===== config.mk =====
export PLATFORM = ihp-sg13g2
export DESIGN_NAME = pipeline_ctrl
export DESIGN_NICKNAME = d
export VERILOG_FILES = /design/src/rtl/pipeline_pkg.sv /design/src/rtl/sat_counter.sv /design/src/rtl/pipeline_ctrl.sv
export SDC_FILE = /design/constraint.sdc
export NUM_CORES = 1
export LEC_CHECK = 0
export ABC_AREA = 1
export BUFFER_PORTS_ARGS = -buffer_cell sg13g2_buf_2
export CELL_PAD_IN_SITES_DETAIL_PLACEMENT = 1
export CELL_PAD_IN_SITES_GLOBAL_PLACEMENT = 1
export CORE_ASPECT_RATIO = 1.5
export CORE_UTILIZATION = 44
export CTS_BUF_LIST = sg13g2_buf_2
export DETAILED_ROUTE_END_ITERATION = 6
export PLACE_DENSITY_LB_ADDON = 0.2
export SYNTH_ARGS = -nofsm -noshare
export SYNTH_HDL_FRONTEND = slang
export SYNTH_SLANG_ARGS = --single-unit

===== constraint.sdc =====
create_clock -name clk -period 5 [get_ports clk]
set_input_delay 0.75 -clock clk [delete_from_list [all_inputs] [get_ports clk]]
set_output_delay 0.75 -clock clk [all_outputs]
set_load 0.01 [all_outputs]

===== src/rtl/pipeline_pkg.sv =====
// Shared types and constants for the pipeline stall/flush sequencer.
package pipeline_pkg;

  typedef enum logic [2:0] {
    StBoot,
    StRun,
    StMemWait,
    StHalting,
    StHalted
  } pctl_state_t;

  localparam logic [4:0] XzrReg = 5'd31;

  // Cycles needed to empty ID, EX and MEM before the core is halted.
  localparam int unsigned DrainDepth = 3;

endpackage


===== src/rtl/sat_counter.sv =====
// Saturating up-counter with enable and asynchronous active-low clear.
module sat_counter #(
  parameter int unsigned Width = 16
) (
  input  logic             clk,
  input  logic             reset,
  input  logic             en,
  output logic [Width-1:0] count
);

  logic [Width-1:0] count_q;

  always_ff @(posedge clk or negedge reset) begin
    if (!reset) begin
      count_q <= '0;
    end else if (en && (count_q != '1)) begin
      count_q <= count_q + Width'(1);
    end
  end

  assign count = count_q;

endmodule


===== src/rtl/pipeline_ctrl.sv =====
// Stall/flush sequencer for the 5-stage pipeline: boot flush, load-use and
// memory-wait stalls, branch flush and debug halt/resume.
module pipeline_ctrl
  import pipeline_pkg::*;
#(
  parameter int unsigned BOOT_CYCLES = 4,
  parameter int unsigned CNT_W       = 16
) (
  input  logic             clk,
  input  logic             reset,
  input  logic [4:0]       id_rn,
  input  logic [4:0]       id_ab,
  input  logic             id_uses_rn,
  input  logic             id_uses_ab,
  input  logic             ex_memread,
  input  logic [4:0]       ex_rd,
  input  logic             id_brtaken,
  input  logic             mem_req,
  input  logic             mem_ready,
  input  logic             halt_req,
  input  logic             resume,
  output logic             pc_we,
  output logic             ifid_we,
  output logic             ifid_flush,
  output logic             idex_we,
  output logic             idex_bubble,
  output logic             exmem_we,
  output logic             memwb_bubble,
  output logic             halted,
  output logic [CNT_W-1:0] stall_count
);

  localparam int unsigned BootW = (BOOT_CYCLES > 1) ? $clog2(BOOT_CYCLES) : 1;
  localparam logic [BootW-1:0] BootLast = BootW'(BOOT_CYCLES - 1);
  localparam logic [1:0] DrainLast = 2'(DrainDepth - 1);

  pctl_state_t      state_q, state_d;
  logic [BootW-1:0] boot_cnt_q, boot_cnt_d;
  logic [1:0]       drain_cnt_q, drain_cnt_d;
  logic             pending_q, pending_d;

  logic load_use;
  logic frozen;
  logic stall_inc;

  // Loads into XZR never produce a value, so they cannot cause a hazard.
  assign load_use = ex_memread && (ex_rd != XzrReg) &&
                    ((id_uses_rn && (id_rn == ex_rd)) || (id_uses_ab && (id_ab == ex_rd)));

  // Once in MEM_WAIT only mem_ready ends the freeze.
  assign frozen = (state_q == StMemWait) ? !mem_ready : (mem_req && !mem_ready);

  always_comb begin
    pc_we        = 1'b1;
    ifid_we      = 1'b1;
    ifid_flush   = 1'b0;
    idex_we      = 1'b1;
    idex_bubble  = 1'b0;
    exmem_we     = 1'b1;
    memwb_bubble = 1'b0;
    halted       = 1'b0;
    state_d      = state_q;
    boot_cnt_d   = boot_cnt_q;
    drain_cnt_d  = drain_cnt_q;
    pending_d    = pending_q;

    unique case (state_q)
      StBoot: begin
        pc_we        = 1'b0;
        ifid_flush   = 1'b1;
        idex_bubble  = 1'b1;
        memwb_bubble = 1'b1;
        if (boot_cnt_q == BootLast) begin
          boot_cnt_d = '0;
          state_d    = StRun;
        end else begin
          boot_cnt_d = boot_cnt_q + BootW'(1);
        end
      end

      StRun, StMemWait: begin
        pending_d = pending_q || halt_req;
        if (frozen) begin
          pc_we        = 1'b0;
          ifid_we      = 1'b0;
          idex_we      = 1'b0;
          exmem_we     = 1'b0;
          memwb_bubble = 1'b1;
          state_d      = StMemWait;
        end else begin
          state_d = StRun;
          if (load_use) begin
            pc_we       = 1'b0;
            ifid_we     = 1'b0;
            idex_bubble = 1'b1;
          end else if (id_brtaken) begin
            ifid_flush = 1'b1;
          end
          if ((state_q == StRun) && pending_q && !load_use) begin
            state_d = StHalting;
          end
        end
      end

      StHalting: begin
        if (mem_req && !mem_ready) begin
          pc_we        = 1'b0;
          ifid_we      = 1'b0;
          idex_we      = 1'b0;
          exmem_we     = 1'b0;
          memwb_bubble = 1'b1;
        end else begin
          pc_we      = 1'b0;
          ifid_flush = 1'b1;
          if (drain_cnt_q == DrainLast) begin
            drain_cnt_d = '0;
            state_d     = StHalted;
          end else begin
            drain_cnt_d = drain_cnt_q + 2'd1;
          end
        end
      end

      StHalted: begin
        pc_we        = 1'b0;
        ifid_we      = 1'b0;
        idex_we      = 1'b0;
        exmem_we     = 1'b0;
        idex_bubble  = 1'b1;
        memwb_bubble = 1'b1;
        halted       = 1'b1;
        if (resume) begin
          // A halt request alongside resume re-arms the halt.
          pending_d = halt_req;
          state_d   = StRun;
        end
      end

      default: begin
        state_d = StBoot;
      end
    endcase
  end

  always_ff @(posedge clk or negedge reset) begin
    if (!reset) begin
      state_q     <= StBoot;
      boot_cnt_q  <= '0;
      drain_cnt_q <= '0;
      pending_q   <= 1'b0;
    end else begin
      state_q     <= state_d;
      boot_cnt_q  <= boot_cnt_d;
      drain_cnt_q <= drain_cnt_d;
      pending_q   <= pending_d;
    end
  end

  assign stall_inc = ((state_q == StRun) || (state_q == StMemWait)) && !pc_we;

  sat_counter #(
    .Width(CNT_W)
  ) u_stall_cnt (
    .clk  (clk),
    .reset(reset),
    .en   (stall_inc),
    .count(stall_count)
  );

endmodule


## Yosys cells after proc, flatten, opt, wreduce, memory -nomap -nowiden

Index checks and enable logic that the tools add are counted.

| word-level totals | value |
|---|---|
| input bits | 25 |
| logic and storage cells | 76 |
| output and inout port bits | 24 |
| bits in registers | 24 |

| cells by class | value |
|---|---|
| add/subtract/negate cells | 3 |
| equality and inequality tests | 14 |
| mux-type cells | 30 |
| bitwise logic cells | 1 |
| reduce and logical (&&, ||, !) cells | 23 |

Operators by type and width:

| operator | number |
|---|---|
| adder 16 x 1 -> 16 bit, second input constant | 1 |
| inequality test 16 bit, second input constant | 1 |
| two-way mux 1 bit | 14 |
| two-way mux 3 bit | 4 |
| one-hot mux 1 bit (3 select lines) | 4 |
| one-hot mux 3 bit (4 select lines) | 1 |
| equality test 5 bit | 2 |
| logical AND 1 bit | 9 |
| two-way mux 2 bit | 4 |
| inequality test 2 bit, second input constant | 4 |
| equality test 3 x 2 -> 1 bit, second input constant | 2 |
| one-hot mux 1 bit (2 select lines) | 3 |
| inequality test 5 bit, second input constant | 1 |
| adder 2 x 1 -> 2 bit, second input constant | 2 |
| equality test 2 bit, second input constant | 2 |
| AND reduction 2 bit | 2 |
| AND reduction 4 bit | 1 |
| OR reduction 2 bit | 2 |
| equality test 3 x 1 -> 1 bit, second input constant | 1 |
| equality test 3 bit, second input constant | 1 |
| zero test 1 bit | 3 |
| zero test 3 bit | 1 |
| logical OR 1 bit | 3 |
| OR reduction 3 bit | 1 |
| 2 further kinds | 2 |

## Logic depth before layout (Yosys ltp)

Gate-level depths: netlist (run 1).

| depth | value |
|---|---|
| depth in word-level cells | 10 |
| mapped depth | 14 |
| depth with buffers taken out | 13 |

## Modules after synthesis

A second synthesis (run 1) with hierarchy kept.

| unflattened totals | value |
|---|---|
| cells, all modules | 214 |
| area total of the unflattened synthesis | 2875.8 µm² |

By module, submodules not included:

| module | sequential area each (µm²) | area each (µm²) | cells an instance | instances |
|---|---|---|---|---|
| sat_counter | 783.8 | 1627.5 | 107 | 1 |
| pipeline_ctrl | 391.9 | 1248.3 | 107 | 1 |

## Least setup slack after synthesis (run 1)

No wires, ideal clock.

| path | value |
|---|---|
| path kind | input to output |
| start point | input port ex_rd[3] |
| end point | output port ifid_we |
| data required time | 4.250 ns |
| slack | 2.921 ns |
| arrival | 1.329 ns |
| path buffers | 0 |
| stages | 8 |
| cell sequence | inv_1 > nor2_1 > nor3_1 > nand4_1 > nand2_1 > nand2_1 > nand2_1 > nand3_1 |

| on the way | value |
|---|---|
| cells in the longest elaborated chain, start to end | 7 |
| elaborated cells between the ends (all ways) | 11 |
| those cells by class | 3 x eq/ne; 3 x mux; 5 x reduce/logical |

RTL lines:

| what | line | source |
|---|---|---|
| start: declaration | pipeline_ctrl.sv:16 | `input logic [4:0] ex_rd,` |
| equality test 5 bit | pipeline_ctrl.sv:48 | `((id_uses_rn && (id_rn == ex_rd)) \|\| (id_uses_ab && (id_ab == ex_rd)));` |
| logical AND 1 bit | pipeline_ctrl.sv:48 |  |
| logical OR 1 bit | pipeline_ctrl.sv:48 |  |
| logical AND 1 bit * | pipeline_ctrl.sv:47 | `assign load_use = ex_memread && (ex_rd != XzrReg) &&` |
| two-way mux 1 bit * | pipeline_ctrl.sv:92 | `if (load_use) begin` |
| two-way mux 1 bit * | pipeline_ctrl.sv:83 | `if (frozen) begin` |
| one-hot mux 1 bit (3 select lines) * | pipeline_ctrl.sv:67 | `unique case (state_q)` |
| end: declaration | pipeline_ctrl.sv:23 | `output logic ifid_we,` |

Every way passes the cells marked *; elsewhere a longest branch is shown, timed or not.

## Final worst setup path (run 1)

Same ends and word-level chain as after synthesis.

==> key figures, run 1 <==
Run status
  • Status: complete, no violations

CTS
  • CTS tree: done
  • Clock Path Buffers: 2
  • Worst-skew pair later-pin latency: 0.19 ns
  • Reg clk slew, reported paths: around 0.060 ns
  • PostCTS Resize Cnt: 0
  • CTS buffer count: 5
  • Hold buffer count at CTS: 0
  • Num Clock Sinks: 24
  • Setup Buffers After CTS: 0
  • H-Tree Depth: 2
  • CTS root buf: buf_2

GRT
  • Global-route wire length before repair: 9439 um
  • Total GRT Usage: 0.06391
  • Remaining global-route overflow: 0
  • Largest net degree at the start of global routing: 9
  • Initial antenna violation count: 0
  • Vias in the first global route: around 1600

Setup path
  • Worst reg2reg endpoint: u_stall_cnt.count[3]
  • Critical path endpoint category: primary output
  • Crit path from: ex_rd[3]
  • CP max FO: 4
  • FF-to-FF Start: u_stall_cnt.count[0]
  • Critical Path End: ifid_we
  • Reg2reg path depth: 11
  • CP Data Arrival Time: between 1.5 and 2 ns
  • R2r setup slk: between 2 and 3 ns
  • WP data required: 4.25 ns
  • Worst setup path category: input port to primary output
  • Startpoint types: input port

Placement
  • DP Wirelength: 4915 um
  • Pre-CTS setup slack: ~2.6 ns
  • Number of port buffers: 48
  • Placed cell count: around 270
  • RePlAce Congestion: 0.5304

Drt
  • WL final: approximately 5800 um
  • DRC viols: 0
  • Vias: 1465
  • Drt pass-1 iters: 4
  • Detailed router's first-iteration violation count: 58
  • ANT nets after route: 0
  • Routed vias/inst: 5.406
  • Drt wl/cell: 21.29 um

Power
  • Peak supply drop: 2.671 mV
  • Switching Fraction: 0.3377
  • LEAKAGE: 161.1 nW
  • Int Pwr: 0.4477 mW
  • Clock power frac: 0.085
  • Comb power frac: 0.401
  • Psw: 0.2284 mW
  • Pwr Density: 204.9 mW/mm2
  • Seq pwr share: 0.514

Synthesis
  • Post-Syn Area: between 0.002 and 0.003 mm2
  • Synth top area share: 0.4197
  • Top cells by area, synth: dfrbpq_1, nand2_1, nand3_1
  • Post-Syn Nets: approximately 240
  • Syn Inst Count: 213
  • Yosys top cell by area: dfrbpq_1
  • Post-synth cell types: 23
  • Synthesis warning total: 1
  • Seq cells post-synth: 24
  • Sequential element share of the synthesized area: 0.4197
  • Mean Syn Cell Area: 13.15 um2

Floorplanning
  • Core area: 0.006124 mm2
  • # IOs: about 50
  • Die Y: 132.7 um
  • Row count: 25
  • Starting Density: 0.4575
  • Die X: 100.2 um
  • Tapcells: 0
  • Die area: 0.01329 mm2

STA
  • Final Skew: 0.004401 ns
  • Worst Tran Pin Value: 0.2801 ns
  • Final count of hold timing violations: 0
  • Peak Freq: approximately 0.43 GHz
  • Pins Over Slew Limit: 0
  • Tmin final: 2.320 ns
  • Max-fanout violation count: 0
  • Period utilization: 0.4640
  • RSZ-0062 raised after global routing: no
  • Slew HR: 0.8883
  • Final worst slack: 2.680 ns
  • Setup TNS: 0 ns
  • Final setup viols: 0

Finish
  • Antenna fix cells: 0
  • Share of cells above drive strength 1: 0.2509
  • Non-Filler Instances: 271
  • Layout net count: 298
  • Layout area overhead: 17.81%

Run
  • Maximum capacitance violations: 0

Min path
  • Hold crit path type: register to register
-- worst min path at each step --
stage / start / depth (start not counted) / to / slack [ns]
floorplan: drain_cnt_q[0] / 2 / drain_cnt_q[1] / 0.27
global placement: drain_cnt_q[0] / 2 / drain_cnt_q[1] / 0.28
detailed placement: drain_cnt_q[0] / 2 / drain_cnt_q[1] / 0.29
CTS: drain_cnt_q[0] / 2 / drain_cnt_q[1] / 0.31
global route: drain_cnt_q[0] / 2 / drain_cnt_q[1] / 0.32
finish: drain_cnt_q[0] / 2 / drain_cnt_q[1] / 0.30
-- power by group through the flow --
stage | registers (mW) | clock network (mW) | logic, mW
2_1_floorplan | 0.349 | 0 | 0.186
3_3_place_gp | 0.352 | 0 | 0.270
3_5_place_dp | 0.353 | 0 | 0.274
4_1_cts | 0.348 | 0.0597 | 0.276
5_1_grt | 0.352 | 0.0669 | 0.309
6_report | 0.347 | 0.0575 | 0.271
-- sequential cells by signal, indices dropped and copies added, names as in the netlist --
name,flops
u_stall_cnt.count,16
state_q,3
pending_q,1
boot_cnt_q,2
drain_cnt_q,2
-- cell type report --
class / count / area, um2
clock buffers: 5 / 45.36
inverters: 35 / 190.5
repair buffers: 57 / 500.8
flip-flops and latches: 24 / 1176
multi-input cells: 150 / 1388
fillers: 471 / 2823
-- routing by layer --
layer | global-route usage | up-vias | wire length (um)
Metal2 | 0.1768 | 632 | 3569
Metal4 | 0 | 2 | 82
Metal1 | - | 815 | -
Metal5 | 0 | - | 11
Metal3 | 0.08743 | 16 | 2107
-- cells by family (layout without fill, tap and decap cells) --
family | after synthesis | after routing | synth area share
flip-flops | 24 | 24 | 0.4197
XOR/XNOR | 11 | 11 | 0.05700
AND/OR/NAND/NOR | 117 | 117 | 0.3653
buffers and inverters | 39 | 97 | 0.08485
AO/OA/AOI/OAI | 22 | 22 | 0.07317
-- stage by stage --
| step | total power [mW] | utilization | hold WS [ns] | cell area, um2 |
|---|---|---|---|---|
| after detailed placement | 0.6268 | 0.5316 | 0.2868 | 3255 |
| after global placement | 0.6212 | 0.5316 | 0.2770 | 3255 |
| after global routing | 0.7280 | 0.5390 | 0.3163 | 3300 |
| after floorplan | 0.5344 | - | 0.2723 | 2801 |
| after CTS | 0.6837 | 0.5390 | 0.3051 | 3300 |
| final | 0.6763 | 0.5390 | 0.2999 | 3300 |
-- synthesized netlist by cell type --
master / count
buf_2: 1
nand2_1: 33
and2_1: 1
nor2_1: 21
nand3b_1: 2
nand2_2: 12
xnor2_1: 4
xor2_1: 7
nor3_2: 3
inv_1: 35
a21oi_1: 7
nor4_1: 1
nand4_1: 4
o21ai_1: 13
buf_8: 1
nor2b_1: 8
nand2b_1: 1
nor3_1: 8
buf_1: 2
a21o_1: 1
dfrbpq_1: 24
nand3_1: 23
a22oi_1: 1
-- critical path, cell delays in order --
cell     delay (ns)
buf_2          0.06
inv_1          0.07
nor2_1         0.05
nor3_1         0.11
nand4_1        0.13
nand2_1        0.05
nand2_1        0.09
nand2_1        0.09
nand3_1        0.09
buf_2          0.10
-- cells in the final DEF, fill, tap and decap left out --
cell,instances
xnor2_1,4
a21o_1,1
xor2_1,7
o21ai_1,13
inv_1,35
nand3b_1,2
nand2_1,33
buf_1,9
nor2b_1,8
a21oi_1,7
dfrbpq_1,24
a22oi_1,1
nor2_1,21
nand2b_1,1
nand4_1,4
nand2_2,12
buf_2,53
nor3_2,3
and2_1,1
nand3_1,23
nor3_1,8
nor4_1,1
No activity file was read; power rests on OpenSTA's default activity.
==> run 2: changes to the inputs <==
--- a/config.mk
+++ b/config.mk
@@ -10,7 +10,7 @@
 export CELL_PAD_IN_SITES_DETAIL_PLACEMENT = 1
 export CELL_PAD_IN_SITES_GLOBAL_PLACEMENT = 1
 export CORE_ASPECT_RATIO = 1.5
-export CORE_UTILIZATION = 44
+export CORE_UTILIZATION = 41
 export CTS_BUF_LIST = sg13g2_buf_2
 export DETAILED_ROUTE_END_ITERATION = 6
 export PLACE_DENSITY_LB_ADDON = 0.2
==> constraint.sdc (replaced) <==
create_clock -name clk -period 2.45 [get_ports clk]
set_input_delay 0.3675 -clock clk [delete_from_list [all_inputs] [get_ports clk]]
set_output_delay 0.3675 -clock clk [all_outputs]
set_load 0.01 [all_outputs]
==> key figures, run 2 (synthesized netlist as in run 1, its figures left out) <==
Run status
  • Status: complete, no violations

GRT
  • Largest net degree at the start of global routing: 9
  • Global-route wire length before repair: 9230 um
  • Initial antenna violation count: 0
  • Remaining global-route overflow: 0
  • Total GRT Usage: 0.05981
  • Vias in the first global route: 1547

CTS
  • CTS tree: done
  • H-Tree Depth: 2
  • Clock Path Buffers: 2
  • PostCTS Resize Cnt: 0
  • CTS root buf: buf_2
  • Num Clock Sinks: 24
  • Worst-skew pair later-pin latency: 0.20 ns
  • Reg clk slew, reported paths: 0.07 ns
  • CTS buffer count: 5

STA
  • Worst Tran Pin Value: 0.2674 ns
  • Max-fanout violation count: 0
  • Setup TNS: 0 ns
  • Period utilization: 0.8516
  • Pins Over Slew Limit: 0
  • RSZ-0062 raised after global routing: no
  • Tmin final: 2.086 ns
  • Peak Freq: 0.4793 GHz
  • Slew HR: 0.8933
  • Hold WS: about 0.30 ns
  • Final Skew: 0.008987 ns
  • Final count of hold timing violations: 0
  • Final setup viols: 0

Finish
  • Multi-input logic area: about 0.0014 mm2
  • Non-Filler Instances: ~270
  • Max FFs per register: 16
  • Fill count: 508
  • Share of cells above drive strength 1: 0.2564
  • Commonest non-fill, non-tap cell in the layout: buf_2
  • Layout net count: 300
  • Layout area overhead: 18.65%
  • Antenna fix cells: 0
  • Storage cell area: ~0.0012 mm2
  • Post-Route Utilization: 0.5033
  • Commonest cells after routing, fill and taps aside: buf_2, inv_1, nand2_1

Floorplanning
  • Tapcells: 0
  • Core area: about 0.0066 mm2
  • Die Y: around 140 um
  • # IOs: 49
  • Die X: 102.5 um
  • Starting Density: 0.4242
  • Die area: 0.01396 mm2
  • Row count: 26

Drt
  • WL Metal3: 2194 um
  • ANT nets after route: 0
  • Detailed router's first-iteration violation count: between 50 and 60
  • Drt pass-1 iters: 4
  • Drt wl/cell: 21.20 um
  • WL final: 5787 um
  • Top sig layer: Metal4
  • Metal4 Wirelength: 63 um
  • Metal2 wire length: 3530 um
  • DRC viols: 0
  • Routed vias/inst: 5.447
  • Vias: 1487

Setup path
  • Startpoint types: register
  • WP data required: 2.53 ns
  • CP max FO: 8
  • CP Data Arrival Time: 2.16 ns
  • Worst setup path category: register to register
  • Critical path endpoint category: register

Power
  • Peak supply drop: about 9.8 mV
  • Psw: 0.4678 mW
  • Switching Fraction: 0.3378
  • Seq pwr share: 0.510
  • Clock power frac: 0.085
  • Int Pwr: 0.9167 mW
  • Pwr Density: 416.6 mW/mm2
  • LEAKAGE: 189.7 nW
  • Comb power frac: 0.406

Run
  • Maximum capacitance violations: 0

Placement
  • DP Wirelength: 4860 um
  • RePlAce Congestion: 0.5063
  • Placed cell count: 265
  • Number of port buffers: 48

Min path
  • Hold crit path type: register to register
-- run 2: worst max-delay path, cell delays in order, from the launching register on --
cell and delay (ns):
dfrbpq_1 0.26, nand2_2 0.10, nor3_2 0.14, nand4_1 0.27, nor3_2 0.19, nand3_1 0.23
nor3_2 0.16, nand3_1 0.13, buf_4 0.11, nand2_2 0.10, buf_2 0.17, nand2_1 0.07
nand2_1 0.04
-- run 2: power groups by stage --
stage,registers (mW),logic (mW),clock network [mW]
2_1_floorplan,0.712,0.379,0
3_3_place_gp,0.716,0.559,0
3_5_place_dp,0.717,0.569,0
4_1_cts,0.707,0.572,0.123
5_1_grt,0.715,0.631,0.137
6_report,0.706,0.562,0.117
-- run 2: area by class of cell --
class	instances	area share
clock buffers	5	0.01365
inverters	35	0.05731
multi-input cells	150	0.4176
flip-flops and latches	24	0.3537
repair buffers	59	0.1578
-- run 2: worst paths after layout --
kind                       slack [ns]                     to  cells past startpoint                 start
max reg2reg                      0.36  u_stall_cnt.count[11]                     12  u_stall_cnt.count[0]
max                              0.36  u_stall_cnt.count[11]                     12  u_stall_cnt.count[0]
min in group asynchronous        0.35  u_stall_cnt.count[14]                      1                 reset
max in group asynchronous        1.57   u_stall_cnt.count[4]                      3                 reset
min reg2reg                      0.30         drain_cnt_q[1]                      2        drain_cnt_q[0]
min                              0.30         drain_cnt_q[1]                      2        drain_cnt_q[0]
-- run 2: repair_timing --
action	4_1_cts	5_1_grt
setup buffers	0	3
hold endpoints to repair	0	0
hold buffers	0	0
endpoints found under the setup margin	0	4
-- run 2: per-stage QoR --
step | setup WS, ns | area (um2) | power, mW
floorplan | 0.7403 | 2801 | 1.091
global placement | 0.3718 | 3250 | 1.274
detailed placement | 0.2674 | 3250 | 1.286
CTS | 0.2302 | 3295 | 1.402
global route | 0.1662 | 3324 | 1.483
finish | 0.3635 | 3324 | 1.385
-- run 2: layer usage --
metal,vias up,GRT usage
Metal2,647,0.1737
Metal4,0,0
Metal5,-,0
Metal1,817,-
Metal3,23,0.08057
==> run 3: changes to the inputs <==
--- a/config.mk
+++ b/config.mk
@@ -16,4 +16,5 @@
 export PLACE_DENSITY_LB_ADDON = 0.2
 export SYNTH_ARGS = -nofsm -noshare
 export SYNTH_HDL_FRONTEND = slang
+export SYNTH_HIERARCHICAL = 1
 export SYNTH_SLANG_ARGS = --single-unit
==> key figures, run 3 <==
Finish
  • Antenna fix cells: 0
  • Layout net count: approximately 300
  • Commonest cells after routing, fill and taps aside: buf_2, nand2_1, nand3_1
  • Commonest non-fill, non-tap cell in the layout: buf_2
  • Final instance area: between 0.003 and 0.004 mm2
  • Share of cells above drive strength 1: 0.3063
  • Layout area overhead: 17.10%
  • Post-Route Utilization: 0.5063
  • Fill count: 507
  • Max FFs per register: 16

Floorplanning
  • # IOs: 49
  • Die Y: 137.6 um
  • Starting Density: 0.4324
  • Tapcells: 0
  • Core area: 0.006652 mm2
  • Die X: slightly above 100 um
  • Die area: 0.01422 mm2
  • Row count: 26

GRT
  • Largest net degree at the start of global routing: 9
  • Global-route wire length before repair: 9388 um
  • Initial antenna violation count: 0
  • Total GRT Usage: 0.05865
  • Remaining global-route overflow: 0
  • Vias in the first global route: 1523

Synthesis
  • Sequential element share of the synthesized area: 0.4088
  • Top cells by area, synth: dfrbpq_1, nand2_1, nand3_1
  • Most common cell in the synthesized netlist: nand2_1
  • Mean Syn Cell Area: 13.44 um2
  • Syn Inst Count: around 210
  • Most frequent cells after synthesis: nand2_1, nand3_1, inv_1
  • Synth top area share: 0.4088
  • Seq cells post-synth: 24
  • Synthesis warning total: 4
  • Post-Syn Nets: about 240
  • Post-synth cell types: 24
  • Post-Syn Area: 0.002876 mm2
  • Yosys top cell by area: dfrbpq_1
  • Synth Flop Type: dfrbpq_1

Power
  • Peak supply drop: 4.199 mV
  • Total power: 1.420 mW
  • LEAKAGE: 192.5 nW
  • Pwr Density: 421.8 mW/mm2

CTS
  • CTS root buf: buf_2
  • PostCTS Resize Cnt: 0
  • Num Clock Sinks: 24
  • CTS tree: done
  • Clock Path Buffers: 2
  • Setup Buffers After CTS: 0
  • Worst-skew pair later-pin latency: approximately 0.20 ns
  • CTS buffer count: 5
  • Reg clk slew, reported paths: 0.07 ns
  • Hold buffer count at CTS: 0
  • H-Tree Depth: 2

STA
  • Worst Tran Pin Value: 0.2649 ns
  • Tmin final: 2.184 ns
  • Slew HR: 0.8944
  • Max-fanout violation count: 0
  • Period utilization: 0.8913
  • Peak Freq: 0.4579 GHz
  • Final setup viols: 0
  • Final Skew: 0.007779 ns
  • RSZ-0062 raised after global routing: no
  • Hold WS: 0.2998 ns
  • Setup TNS: 0 ns
  • Final count of hold timing violations: 0
  • Pins Over Slew Limit: 0

Setup path
  • Reg2reg path depth: 11
  • WP data required: roughly 2.5 ns
  • R2r setup slk: roughly 0.27 ns
  • CP Data Arrival Time: 2.26 ns
  • Worst Path Buf+Inv: 1
  • CP peak stage delay: 0.27 ns
  • CP max FO: 8
  • Crit path depth: 11
  • Critical Path End: u_stall_cnt/count[6]
  • Crit path from: u_stall_cnt/count[0]
  • Critical path's top delay family: simple AND/OR/NAND/NOR gates
  • Worst reg2reg endpoint: u_stall_cnt/count[6]
  • Crit path top cell by count: nor3_2
  • Worst setup path category: register to register
  • FF-to-FF Start: u_stall_cnt/count[0]
  • Critical path endpoint category: register
  • Startpoint types: register
  • CP cell instances: nand2_2 > nor3_2 > nand4_1 > nor3_2 > nand3_1 > nor3_2 > nand3_1 > nand2_2 > buf_1 > nand2_1 > nand2_1
  • Slowest CP cell: nand4_1

Placement
  • Cell Area, Placed: about 0.0033 mm2
  • DP Wirelength: between 4000 and 5000 um
  • Number of port buffers: 48
  • RePlAce Congestion: between 0.4 and 0.5

Drt
  • ANT nets after route: 0
  • Drt pass-1 iters: 4
  • Routed vias/inst: 5.214
  • Vias: ~1400
  • Detailed router's first-iteration violation count: 36
  • Drt wl/cell: 21.59 um
  • WL final: 5851 um
  • DRC viols: 0

Run
  • Maximum capacitance violations: 0

Min path
  • Hold crit path type: register to register

Run status
  • Status: complete, no violations
-- run 3: changes by cell type in the layout (fill, tap and decap cells not counted), sizes merged, moves of 3 or more --
cell    before  now
nand2       45   57
nor3        11    7
nor2        21   14
nand2b       1    7
inv         35   29
buf         64   61
nand3       23   26
-- run 3: power breakdown --
group	total [mW]	internal (mW)	switching, mW
combinational	0.586	0.229	0.357
sequential	0.714	0.656	0.0576
clock	0.120	0.0410	0.0787
-- run 3: metrics by stage --
step,setup slack (ns),instances
finish,0.2663,271
global route,0.04829,271
CTS,0.2754,271
detailed placement,0.3003,266
global placement,0.4199,266
floorplan,0.6968,214
-- run 3: per-layer routing --
| layer | GRT usage | wire [um] | up-vias |
|---|---|---|---|
| Metal4 | 0 | 11 | 0 |
| Metal5 | 0 | 0 | - |
| Metal3 | 0.08003 | 2198 | 4 |
| Metal1 | - | - | 815 |
| Metal2 | 0.1652 | 3641 | 594 |
-- run 3: how the worst min path moves through the flow --
stage                        startpoint              endpoint  slack, ns  cells after the start
after detailed placement  boot_cnt_q[1]         boot_cnt_q[1]       0.29                      2
after global routing              reset  u_stall_cnt/count[1]       0.33                      1
after floorplan           boot_cnt_q[1]         boot_cnt_q[1]       0.26                      2
after CTS                 boot_cnt_q[1]         boot_cnt_q[1]       0.31                      2
after global placement    boot_cnt_q[1]         boot_cnt_q[1]       0.27                      2
final                     boot_cnt_q[1]         boot_cnt_q[1]       0.30                      2
-- run 3: worst reg2reg max path, delay by kind of cell (launching register included) --
kind / cells / stage delay, ns
buffers and inverters: 1 / 0.24
flip-flops: 1 / 0.26
AND/OR/NAND/NOR: 10 / 1.58
-- run 3: layout make-up --
class                           count  area [um2]  share of cell area
Inverter                           29       172.4             0.05119
Multi-Input combinational cell    157        1481              0.4397
Timing Repair Buffer               56       493.5              0.1466
Sequential cell                    24        1176              0.3491
Clock buffer                        5       45.36             0.01347
-- run 3: cells by family (layout without fill, tap and decap cells) --
group / Yosys count / in the layout / synth area share
AO/OA/AOI/OAI: 20 / 20 / 0.06498
buffers and inverters: 33 / 90 / 0.07634
flip-flops: 24 / 24 / 0.4088
XOR/XNOR: 12 / 12 / 0.06057
AND/OR/NAND/NOR: 125 / 125 / 0.3893
